==> src/rtl/alu_scheduler.sv <==
// Round-robin scheduler that shares one external 64-bit ALU between two requesters.
// Each operation is held on the ALU for EXEC_CYCLES, then returned through a valid/ready response register.
module alu_scheduler #(
   parameter int unsigned EXEC_CYCLES = 1
) (
   input  logic        clk,
   input  logic        rst_n,
   input  logic        req0_valid,
   output logic        req0_ready,
   input  logic [63:0] req0_a,
   input  logic [63:0] req0_b,
   input  logic [4:0]  req0_op,
   input  logic        req1_valid,
   output logic        req1_ready,
   input  logic [63:0] req1_a,
   input  logic [63:0] req1_b,
   input  logic [4:0]  req1_op,
   output logic [63:0] alu_a,
   output logic [63:0] alu_b,
   output logic [4:0]  alu_op,
   input  logic [63:0] alu_result,
   input  logic        alu_carry,
   output logic        rsp_valid,
   input  logic        rsp_ready,
   output logic [63:0] rsp_result,
   output logic        rsp_carry,
   output logic        rsp_id,
   output logic        rsp_err
);

   typedef enum logic [1:0] {IDLE, EXEC, RESP} state_t;

   localparam logic [4:0] OP_DIV  = 5'b01100;
   localparam logic [4:0] OP_MOD  = 5'b01101;
   localparam logic [4:0] OP_LAST = 5'b10011;
   localparam logic [3:0] LAST_CNT = 4'(EXEC_CYCLES - 1);

   state_t      state;
   logic [3:0]  counter;
   logic        last_grant;

   logic        grant1;
   logic        accept;
   logic        acc_trap;
   logic [63:0] acc_a;
   logic [63:0] acc_b;
   logic [4:0]  acc_op;

   // NOTE: every signal gets a value on every path through this block, so no latch is inferred.
   always_comb begin
      grant1     = req1_valid & (~req0_valid | ~last_grant);
      req1_ready = (state == IDLE) & grant1;
      req0_ready = (state == IDLE) & req0_valid & ~grant1;
      accept     = req0_ready | req1_ready;
      acc_a      = grant1 ? req1_a  : req0_a;
      acc_b      = grant1 ? req1_b  : req0_b;
      acc_op     = grant1 ? req1_op : req0_op;
      acc_trap   = (acc_op > OP_LAST) ||
                   (((acc_op == OP_DIV) || (acc_op == OP_MOD)) && (acc_b == 64'd0));
   end

   // NOTE: reset is sampled on the clock edge, and only control and output registers exist here.
   always_ff @(posedge clk) begin
      if (!rst_n) begin
         state      <= IDLE;
         counter    <= 4'd0;
         last_grant <= 1'b1;
         alu_a      <= 64'd0;
         alu_b      <= 64'd0;
         alu_op     <= 5'd0;
         rsp_valid  <= 1'b0;
         rsp_result <= 64'd0;
         rsp_carry  <= 1'b0;
         rsp_id     <= 1'b0;
         rsp_err    <= 1'b0;
      end else begin
         case (state)
            IDLE: begin
               if (accept) begin
                  alu_a      <= acc_a;
                  alu_b      <= acc_b;
                  alu_op     <= acc_op;
                  rsp_id     <= grant1;
                  last_grant <= grant1;
                  counter    <= 4'd0;
                  if (acc_trap) begin
                     rsp_result <= 64'd0;
                     rsp_carry  <= 1'b0;
                     rsp_err    <= 1'b1;
                     rsp_valid  <= 1'b1;
                     state      <= RESP;
                  end else begin
                     state <= EXEC;
                  end
               end
            end
            EXEC: begin
               counter <= counter + 4'd1;
               if (counter == LAST_CNT) begin
                  rsp_result <= alu_result;
                  rsp_carry  <= alu_carry;
                  rsp_err    <= 1'b0;
                  rsp_valid  <= 1'b1;
                  state      <= RESP;
               end
            end
            RESP: begin
               // The handshake edge returns to IDLE; a new request can only be taken one edge later.
               if (rsp_ready) begin
                  rsp_valid <= 1'b0;
                  state     <= IDLE;
               end
            end
            default: state <= IDLE;
         endcase
      end
   end

endmodule
==> config.mk <==
export PLATFORM = asap7
export DESIGN_NAME = alu_scheduler
export DESIGN_NICKNAME = d
export VERILOG_FILES = /design/src/rtl/alu_scheduler.sv
export SDC_FILE = /design/constraint.sdc
export NUM_CORES = 1
export LEC_CHECK = 0
export BUFFER_PORTS_ARGS = -buffer_cell BUFx3_ASAP7_75t_R
export CORE_ASPECT_RATIO = 0.75
export CORE_MARGIN = 1.5
export CORE_UTILIZATION = 51
export CORNER = BC
export CTS_CLUSTER_DIAMETER = 40
export DETAILED_ROUTE_END_ITERATION = 10
export HOLD_SLACK_MARGIN = 5.0
export PLACE_DENSITY_LB_ADDON = 0.1
export SYNTH_ARGS = -nofsm -noshare
export SYNTH_HDL_FRONTEND = slang
export SYNTH_SLANG_ARGS = --single-unit
==> constraint.sdc <==
# times in ps, capacitances in fF
create_clock -name clk -period 310 [get_ports clk]
set_input_delay 31 -clock clk [delete_from_list [all_inputs] [get_ports clk]]
set_output_delay 31 -clock clk [all_outputs]
set_load 1 [all_outputs]
=== After elaboration in Yosys (flattened, before gate mapping) ===
Index checks and enable logic that the tools add are counted.

* Flip-flop bits (word level): 208
* Output and inout bits: 203
* Input bits: 336
* Logic and storage cells: 68

* Equality and inequality tests: 8
* Multiplexer cells: 25
* $add $sub $neg: 1
* Bitwise logic cells: 9
* Order comparisons: 1
* Reductions and logical operators: 13

{| class="wikitable"
|+ Operators with widths
! kind !! number
|-
| 2-to-1 mux 64 bit || 5
|-
| case mux 64 bit (2 select lines) || 1
|-
| logical NOT 64 bit || 1
|-
| equality test 5 x 4 -> 1 bit (second input constant) || 2
|-
| 2-to-1 mux 1 bit || 8
|-
| 2-to-1 mux 2 bit || 4
|-
| inequality test 2 bit (second input constant) || 4
|-
| case mux 4 bit (2 select lines) || 1
|-
| case mux 2 bit (3 select lines) || 1
|-
| greater-than comparator 5 bit (second input constant) || 1
|-
| 2-to-1 mux 5 bit || 1
|-
| AND reduction 5 bit || 1
|-
| adder 4 x 1 -> 4 bit (second input constant) || 1
|-
| bitwise AND 1 bit || 4
|-
| logical NOT 4 bit || 1
|-
| 2-to-1 mux 4 bit || 1
|-
| case mux 1 bit (2 select lines) || 2
|-
| AND reduction 2 bit || 2
|-
| AND reduction 4 bit || 1
|-
| inverter 1 bit || 3
|-
| case mux 1 bit (3 select lines) || 1
|-
| AND reduction 3 bit || 1
|-
| nonzero test 3 bit || 1
|-
| equality test 2 x 1 -> 1 bit (second input constant) || 1
|-
| other kinds (6) || 8
|}

=== Longest topological paths before layout ===
Gate-level depths: netlist of the first run.

* Word-level depth: 11
* Mapped depth: 13

=== Least setup slack after synthesis of the first run ===
No wires, ideal clock.

* Path type: reg-to-reg
* Start: register last_grant
* End: register rsp_result[14]
* Clock period less this slack: 276.9 ps
* Required time: 303.0 ps
* Data arrival time: 269.9 ps
* Buffers on the path: 5
* Cell stages (with the launch flop): 14
* Path slack: 33.1 ps
* Library setup time: 7.0 ps
* Cells stage by stage: DFFHQNx1 -> BUFx6f -> INVx4 -> AO21x1 -> BUFx6f -> BUFx12f -> AO21x1 -> OR4x1 -> OR5x1 -> OR4x1 -> AND2x4 -> BUFx12f -> BUFx12f -> AO21x2

* Cells in the longest elaborated chain, start to end: 10
* Elaborated cells between the ends (all ways): 19

{| class="wikitable"
|+ Ends and longest elaborated chain
! element !! line !! RTL
|-
| start: declaration || 40 || <nowiki>logic last_grant;</nowiki>
|-
| start signal: assignment || 84 || <nowiki>last_grant <= grant1;</nowiki>
|-
| inverter 1 bit * || 51 || <nowiki>grant1 = req1_valid & (~req0_valid | ~last_grant);</nowiki>
|-
| OR 1 bit * || 51 ||
|-
| bitwise AND 1 bit * || 51 ||
|-
| branches (longest 6 deep; another with greater-than comparator 5 bit) || -- ||
|-
| AND reduction 4 bit (no line) * || -- ||
|-
| end signal: assignment || 100 || <nowiki>rsp_result <= alu_result;</nowiki>
|-
| end: declaration || 25 || <nowiki>output logic [63:0] rsp_result,</nowiki>
|}

Mark *: on every way between the ends.
A chain may end at the register's enable or synchronous reset.

=== Worst setup path after layout of the first run ===
* Start: register last_grant
* End: register rsp_result[20]

Same word-level chain as after synthesis.

==> reports/results.tsv, run 1 <==
metric	value	unit
total track usage	15.0	%
routed vias	17300	
Core ar.	322	µm²
drt wl/cell	2.52	µm
total CTS buffers	24	
first-pass GRT wire length	8620	µm
max cap viols	0	
post-layout min period	309	ps
Final Max Tran Viols	0	
I/O Buffers	538	
Relative slew margins	13.9	%
GRT overflow	0	
routed wl M4	938	µm
WL M3	2580	µm
FF+latch count, synth	208	
area grow syn2layout	43.2	%
fin worst setup slack	0.776	ps
RSZ-0062 raised after global routing	no	
count of cell types in the netlist	31	
WP data arrival	375	ps
chip width	24.0	µm
Core Util, Final	75.0	%
Setup Viol. Count Final	0	
Antenna Cells	0	
largest buffer count on any clock path	3	
DRC viols	0	
Post-Syn Instances	1443	
Post-DP HPWL	4330	µm
mapped cell area	169	µm²
CTS tree	done	
r2r startpoint	last_grant	
# clock sinks	208	
Area after DPL	212	µm²
Reg clk slew, reported paths	13	ps
Vias per Instance	7.29	
min-delay worst type	input pin to flip-flop	
Die H	18.8	µm
initial drt markers	386	
Post-synth top flop	DFFHQNx1	
DRT Pass-1 Iters	4	
setup TNS	0	ps
worst skew pair latency	72	ps
Final Hold Fails	0	
Leak	170	nW
crit-path max FO	38	
Starting Density	52.4	%
yosys warns	1	
Layout Skew	4.43	ps
FFs w/ async S/R, synth	0	%
worst setup path start	last_grant	
Max Freq	3230	MHz
Post-Syn Nets	1779	
largest net degree at the start of global routing	120	
area leader, netlist	DFFHQNx1	
wire length on M2	1920	µm
worst reg2reg endpoint	rsp_result[20]	
Synth area leaders	DFFHQNx1 36%, AND2x2 14%, OA211x2 12%	
syn_area_per_cell	0.117	µm²
root buf cell	BUFx4	
Fillers	1528	
actual slew at the worst max-slew pin	275	ps
Seq/Total Area, Yosys	35.9	%
crit path to	rsp_result[20]	
H-tree Lvls	1	
worst hold start	req1_b[47]	
critical path startpoint category	flip-flop	
nets@finish	2577	
worst setup path class	flip-flop to flip-flop	
layout cell share with drive strength beyond 1	64.5	%
Ports	539	
post-route ant nets	0	
WP data required	376	ps
fin crit share	99.7	%
row count	57	
CP endpoint kind	flip-flop	
Place WS	6.66	ps
Synth top area share	35.9	%
DRT Wirelength	5980	µm
R2R setup slack	0.8	ps
number of global-route vias before repair	15500	
worst vdd ir	0.00798	V
Pwr per Cell Area	14600	nW/µm²
status	complete, no violations	
path depth of the worst reg2reg path	10	
Final Instance Area	242	µm²
final estimated routing congestion in global placement	0.587	
Total Die Area	450	µm²
metrics by stage:
| stage | cells | power [mW] | hold WS, ps |
|---|---|---|---|
| after global placement | 1993 | 2.58 | 51.3 |
| final | 2370 | 3.52 | 8.79 |
| after floorplan | 1443 | 2.17 | 38.8 |
| after detailed placement | 1993 | 2.58 | 51.4 |
| after CTS | 2310 | 3.48 | 5.02 |
| after global routing | 2370 | 3.61 | 4.56 |
routing by layer:
layer | track usage (%) | share of wire (%) | vias to the layer above
M1 | - | - | 6519
M2 | 31.8 | 32 | 8762
M3 | 27.1 | 43 | 1599
M4 | 7.73 | 16 | 401
M5 | 7.26 | 9.0 | 0
M6 | 0 | 0 | 0
M7 | 0 | 0 | -
cell usage in the layout, fill, tap and decap left out, drive strengths merged, types with 14 or more instances in the layout:
master  instances
NOR2           21
AND5           66
AOI21          14
NAND2          33
OR4            33
DFFHQN        208
INV           214
OR3           128
AND2          280
AO21          100
OA211         169
BUF           945
registers in the layout (all words and copies together) (netlist names):
signal and count:
alu_a 64, alu_b 64, rsp_result 64, alu_op 5
counter 4, state 2, last_grant 1, rsp_carry 1
rsp_err 1, rsp_id 1, rsp_valid 1
cell families (layout without fill, tap and decap cells):
family                 after synthesis  after routing  synth area share, %
buffers and inverters              346           1159                 12.2
DFF                                208            208                 35.9
and+or+nand+nor                    579            579                 31.7
AOI/OAI and AO/OA                  310            310                 20.2
worst min-delay path by stage:
stage	to	slack, ps	cells after the start
floorplan	state[1]	39	2
global placement	alu_a[6]	51	2
detailed placement	state[1]	51	3
CTS	alu_a[14]	5	4
global route	rsp_carry	5	5
finish	alu_b[47]	9	4
critical path: stages, from the launching register on:
cell and delay [ps]:
DFFHQNx2 51, INVx4 8, AO21x2 29, BUFx6f 22, AO21x1 28, OR4x1 27
OR4x1 27, OR4x1 28, AND2x4 20, BUFx6f 19, AO21x2 22
cells in the mapped netlist (21+ instances only):
cell      number
INVx1        212
DFFHQNx1     208
OR4x1         33
AND2x2       279
OA211x2      169
AND5x1        66
BUFx2        117
AO21x1        60
AO21x2        40
NOR2x1        21
OR3x1        128
NAND2x1       33
area by class of cell:
| class | count | area [µm²] | area share, % |
|---|---|---|---|
| clock buffer | 41 | 5.70 | 2.36 |
| inverter | 214 | 9.43 | 3.90 |
| multi-input combinational | 889 | 87.6 | 36.2 |
| sequential | 208 | 60.7 | 25.1 |
| tap | 114 | 3.32 | 1.37 |
| timing repair buffer | 904 | 75.0 | 31.0 |
where the power goes:
group	internal (mW)	switching, mW
logic	0.792	0.604
clock network	0.444	0.364
registers	1.26	0.0578
timing repair:
action	in CTS	in global routing
hold buffers	276	61
endpoints found under the setup margin	0	26
resized for setup	0	2
setup buffers	0	0
endpoints found under the hold margin	162	50
Note: power is estimated with default switching activity, not from simulation.
==> run 2: changes to the inputs <==
Settings changed: RECOVER_POWER set to 50.
==> run 2 against run 1 <==
The flow now finishes with violations (negative setup slack). Register-to-register slack worse by 2 ps. Utilization decreased by 0.79 points. Wire length barely moved. Hold slack worse by 0.55 ps. Maximum frequency decreased by 0.64%. Sequential share of layout area rose by 0.27 points. Cell area down 1.1%. Clock power about the same. Sequential power about the same. Critical path type unchanged. Largest cell class unchanged. Largest power group unchanged.
==> reports/results.tsv, run 2 (synthesized netlist as in run 1, its figures left out) <==
metric	value	unit
critical path startpoint category	flip-flop	
row count	57	
Final Instance Area	239	µm²
DRC viols	0	
Fillers	1649	
Max Freq	3210	MHz
total CTS buffers	24	
fin cells	2370	
R2R setup slack	-1	ps
status	complete, but fails checks	
routed vias	17300	
failing checks	negative setup slack	
post-layout min period	311	ps
max cap viols	0	
Final Max Tran Viols	0	
crit-path max FO	38	
CP Cell Sequence	INVx4, AO21x2, BUFx6f, AO21x1, OR4x1, OR4x1, OR4x1, AND2x4, BUFx6f, AO21x2	
Final Hold Fails	0	
Die H	18.8	µm
fin worst setup slack	-1.21	ps
Place WS	6.66	ps
layout cell share with drive strength beyond 1	64.5	%
sequential cell area	60.7	µm²
WP data required	376	ps
initial drt markers	400	
Critical Path Max Stage Delay	51	ps
Reg clk slew, reported paths	13	ps
Leak	165	nW
area grow syn2layout	41.7	%
Area after DPL	212	µm²
Power Total	3.47	mW
post-route ant nets	0	
Top cell by count, worst path	OR4x1	
most common cell after layout, fill and taps aside	BUFx2	
Starting Density	52.4	%
Post-DP HPWL	4330	µm
root buf cell	BUFx4	
# clock sinks	208	
GRT overflow	0	
Multi-input gate area	87.6	µm²
most frequent cells in the layout	522 x BUFx2, 377 x BUFx3, 278 x AND2x2	
first-pass GRT wire length	8620	µm
largest net degree at the start of global routing	120	
nets@finish	2577	
H-tree Lvls	1	
Vias per Instance	7.31	
largest buffer count on any clock path	3	
DRT Pass-1 Iters	4	
RSZ-0062 raised after global routing	no	
Pwr per Cell Area	14500	nW/µm²
placed cells	1993	
CP endpoint kind	flip-flop	
Relative slew margins	16.3	%
worst skew pair latency	72	ps
Core ar.	322	µm²
fin crit share	100	%
Total Die Area	450	µm²
CTS tree	done	
drt wl/cell	2.52	µm
Setup Viol. Count Final	8	
Ports	539	
final estimated routing congestion in global placement	0.587	
biggest registers after layout	alu_a x64, alu_b x64, rsp_result x64	
worst vdd ir	0.00751	V
I/O Buffers	538	
total track usage	15.0	%
actual slew at the worst max-slew pin	268	ps
worst setup path class	flip-flop to flip-flop	
Antenna Cells	0	
Layout Skew	4.42	ps
DRT Wirelength	5980	µm
chip width	24.0	µm
number of global-route vias before repair	15500	
Worst path slowest cell	DFFHQNx2	
WP data arrival	377	ps
min-delay worst type	input pin to flip-flop	
==> run 2: layer usage <==
metal | wire length, µm | track usage (%) | share of wire (%)
M2 | 1930 | 31.8 | 32
M3 | 2590 | 27.1 | 43
M4 | 928 | 7.73 | 16
M5 | 529 | 7.26 | 8.8
M6 | 0 | 0 | 0
M7 | 0 | 0 | 0
==> run 2: cell type report <==
cell class,count,area share [%]
Sequential cell,208,25.4
Multi-Input combinational cell,889,36.6
Clock buffer,41,2.38
Inverter,214,3.94
Tap cell,114,1.39
Timing Repair Buffer,904,30.3
==> run 2: power by group <==
part	leakage, nW	internal [mW]	switching [mW]
logic	127	0.747	0.599
registers	33.6	1.26	0.0577
clock network	4.68	0.444	0.365
==> run 2: metrics by stage <==
stage | TNS, ps | util, % | hold WS [ps]
4_1_cts | 0 | 73.6 | 5.02
6_report | -2.98 | 74.2 | 8.24
5_1_grt | 0 | 74.2 | 4.56
2_1_floorplan | 0 | - | 38.8
3_5_place_dp | 0 | 65.6 | 51.4
3_3_place_gp | 0 | 65.6 | 51.3
==> run 2: timing repair <==
action | in CTS | in global routing
resized for setup | 0 | 2
hold buffers | 276 | 61
setup endpoints to repair | 0 | 26
hold endpoints to repair | 162 | 50
setup buffers | 0 | 0
==> run 2: final timing paths <==
check             startpoint  cells after the start        endpoint
hold / removal     req0_b[2]                      4        alu_b[2]
setup reg to reg  last_grant                     10  rsp_result[20]
setup / recovery  last_grant                     10  rsp_result[20]
hold reg to reg    alu_a[34]                      2       alu_a[34]
==> run 2: critical path: cells and delay by family (launching register included) <==
family / cells / cell delay [ps]
flip-flops: 1 / 51
buffers and inverters: 3 / 49
AND/OR/NAND/NOR: 4 / 101
AO/OA/AOI/OAI: 3 / 80
==> run 3: changes to the inputs <==
Clock period 310 ps to 338 ps, I/O delays scaled along.
==> run 3 against run 2 <==
The run now ends clean. Hold slack improved by 0.90 ps. First-iteration DRC count grew 19%. Highest routed layer is now M6. Wire length shrank 1.2%. Global-route usage decreased by 0.29 points. Maximum frequency decreased by 3.2%. Sequential share of layout area rose by 0.96 points. Sequential cell count did not move. Setup slack gained 18 ps. Critical endpoint is now rsp_result[27].
==> reports/results.tsv, run 3 (synthesized netlist as in run 1, its figures left out) <==
metric	value	unit
fin crit share	95.1	%
first-pass GRT wire length	8440	µm
drt wl/cell	2.61	µm
Setup Viol. Count Final	0	
setup bufs post-CTS	0	
min-delay worst type	input pin to flip-flop	
M3 global-route usage	26.3	%
actual slew at the worst max-slew pin	233	ps
Final Max Tran Viols	0	
DRC viols	0	
chip width	24.0	µm
most frequent cells in the layout	442 x BUFx2, 354 x BUFx3, 279 x AND2x2	
DRT Pass-1 Iters	4	
worst setup path class	flip-flop to flip-flop	
final estimated routing congestion in global placement	0.585	
Reg clk slew, reported paths	12	ps
total CTS buffers	24	
critical path startpoint category	flip-flop	
Leak	159	nW
routed vias	16900	
worst skew pair latency	74	ps
largest net degree at the start of global routing	92	
fin worst setup slack	16.5	ps
Global Route M4 Usage	7.23	%
hold_ws	9.13	ps
# clock sinks	208	
RSZ-0062 raised after global routing	no	
Pwr per Cell Area	13500	nW/µm²
Final Instance Area	230	µm²
GRT overflow	0	
Core Util, Final	71.5	%
nets@finish	2468	
Final Hold Fails	0	
Ports	539	
PostCTS Resize Cnt	0	
Post-DP HPWL	4350	µm
root buf cell	BUFx4	
Die H	18.8	µm
row count	57	
post-layout min period	322	ps
WP data required	405	ps
Antenna Cells	0	
crit-path max FO	34	
most common cell after layout, fill and taps aside	BUFx2	
I/O Buffers	538	
Core ar.	322	µm²
largest buffer count on any clock path	3	
biggest registers after layout	alu_a x64, alu_b x64, rsp_result x64	
WP data arrival	388	ps
Place WS	15.9	ps
Starting Density	52.4	%
Relative slew margins	27.3	%
Total Die Area	450	µm²
setup TNS	0	ps
GR Util M2	31.3	%
total track usage	14.7	%
max cap viols	0	
post-route ant nets	0	
H-tree Lvls	1	
number of global-route vias before repair	15000	
layout cell share with drive strength beyond 1	62.6	%
CTS tree	done	
Max Freq	3110	MHz
area grow syn2layout	36.5	%
status	complete, no violations	
Fillers	1769	
worst vdd ir	0.00663	V
cts hold-fix bufs	165	
initial drt markers	476	
Vias per Instance	7.49	
GR peak layer	M2	
Layout Skew	6.47	ps
DRT Wirelength	5910	µm
CP endpoint kind	flip-flop	
Area after DPL	211	µm²
==> run 3: cell types whose count changed in the layout (fill, tap and decap cells not counted), sizes merged <==
cell / delta
BUF: -109
==> run 3: metal layers <==
| layer | vias to the layer above | share of wire, % | wire length (µm) |
|---|---|---|---|
| M7 | - | 0 | 0 |
| M6 | 0 | 0.12 | 7 |
| M5 | 2 | 9.3 | 551 |
| M4 | 435 | 15 | 891 |
| M3 | 1574 | 43 | 2540 |
| M2 | 8626 | 32 | 1920 |
| M1 | 6301 | - | - |
==> run 3: critical path, stage by stage, from the launching register on <==
cell      delay [ps]
DFFHQNx1          49
BUFx3             35
OA211x2           30
AO21x1            23
OR4x1             27
OR5x1             36
OR4x1             32
AND2x4            19
BUFx6f            17
AO21x2            27
==> run 3: report_power, final <==
part           switching [mW]  total (mW)  internal [mW]
clock                   0.338       0.746          0.407
combinational           0.531        1.17          0.635
sequential             0.0551        1.21           1.15
total                   0.924        3.12           2.19
==> run 3: final timing paths <==
| path | startpoint | endpoint | slack (ps) | cells after the start |
|---|---|---|---|---|
| worst max-delay path | last_grant | rsp_result[27] | 16 | 9 |
| worst min-delay path | req1_b[5] | alu_b[5] | 9 | 4 |
| worst max register to register | last_grant | rsp_result[27] | 16 | 9 |
| worst min register to register | alu_a[24] | alu_a[24] | 52 | 2 |
==> run 3: final cells by class <==
class                      count  area (µm²)  area share (%)
tap                          114        3.32            1.44
timing repair buffer         795        63.8            27.7
clock buffer                  41        5.70            2.47
inverter                     214        9.43            4.09
sequential                   208        60.7            26.3
multi-input combinational    889        87.6            38.0
==> run 3: stage by stage <==
stage,instances,power (mW)
2_1_floorplan,1443,1.99
3_3_place_gp,1991,2.35
6_report,2261,3.12
3_5_place_dp,1991,2.36
4_1_cts,2197,3.12
5_1_grt,2261,3.20
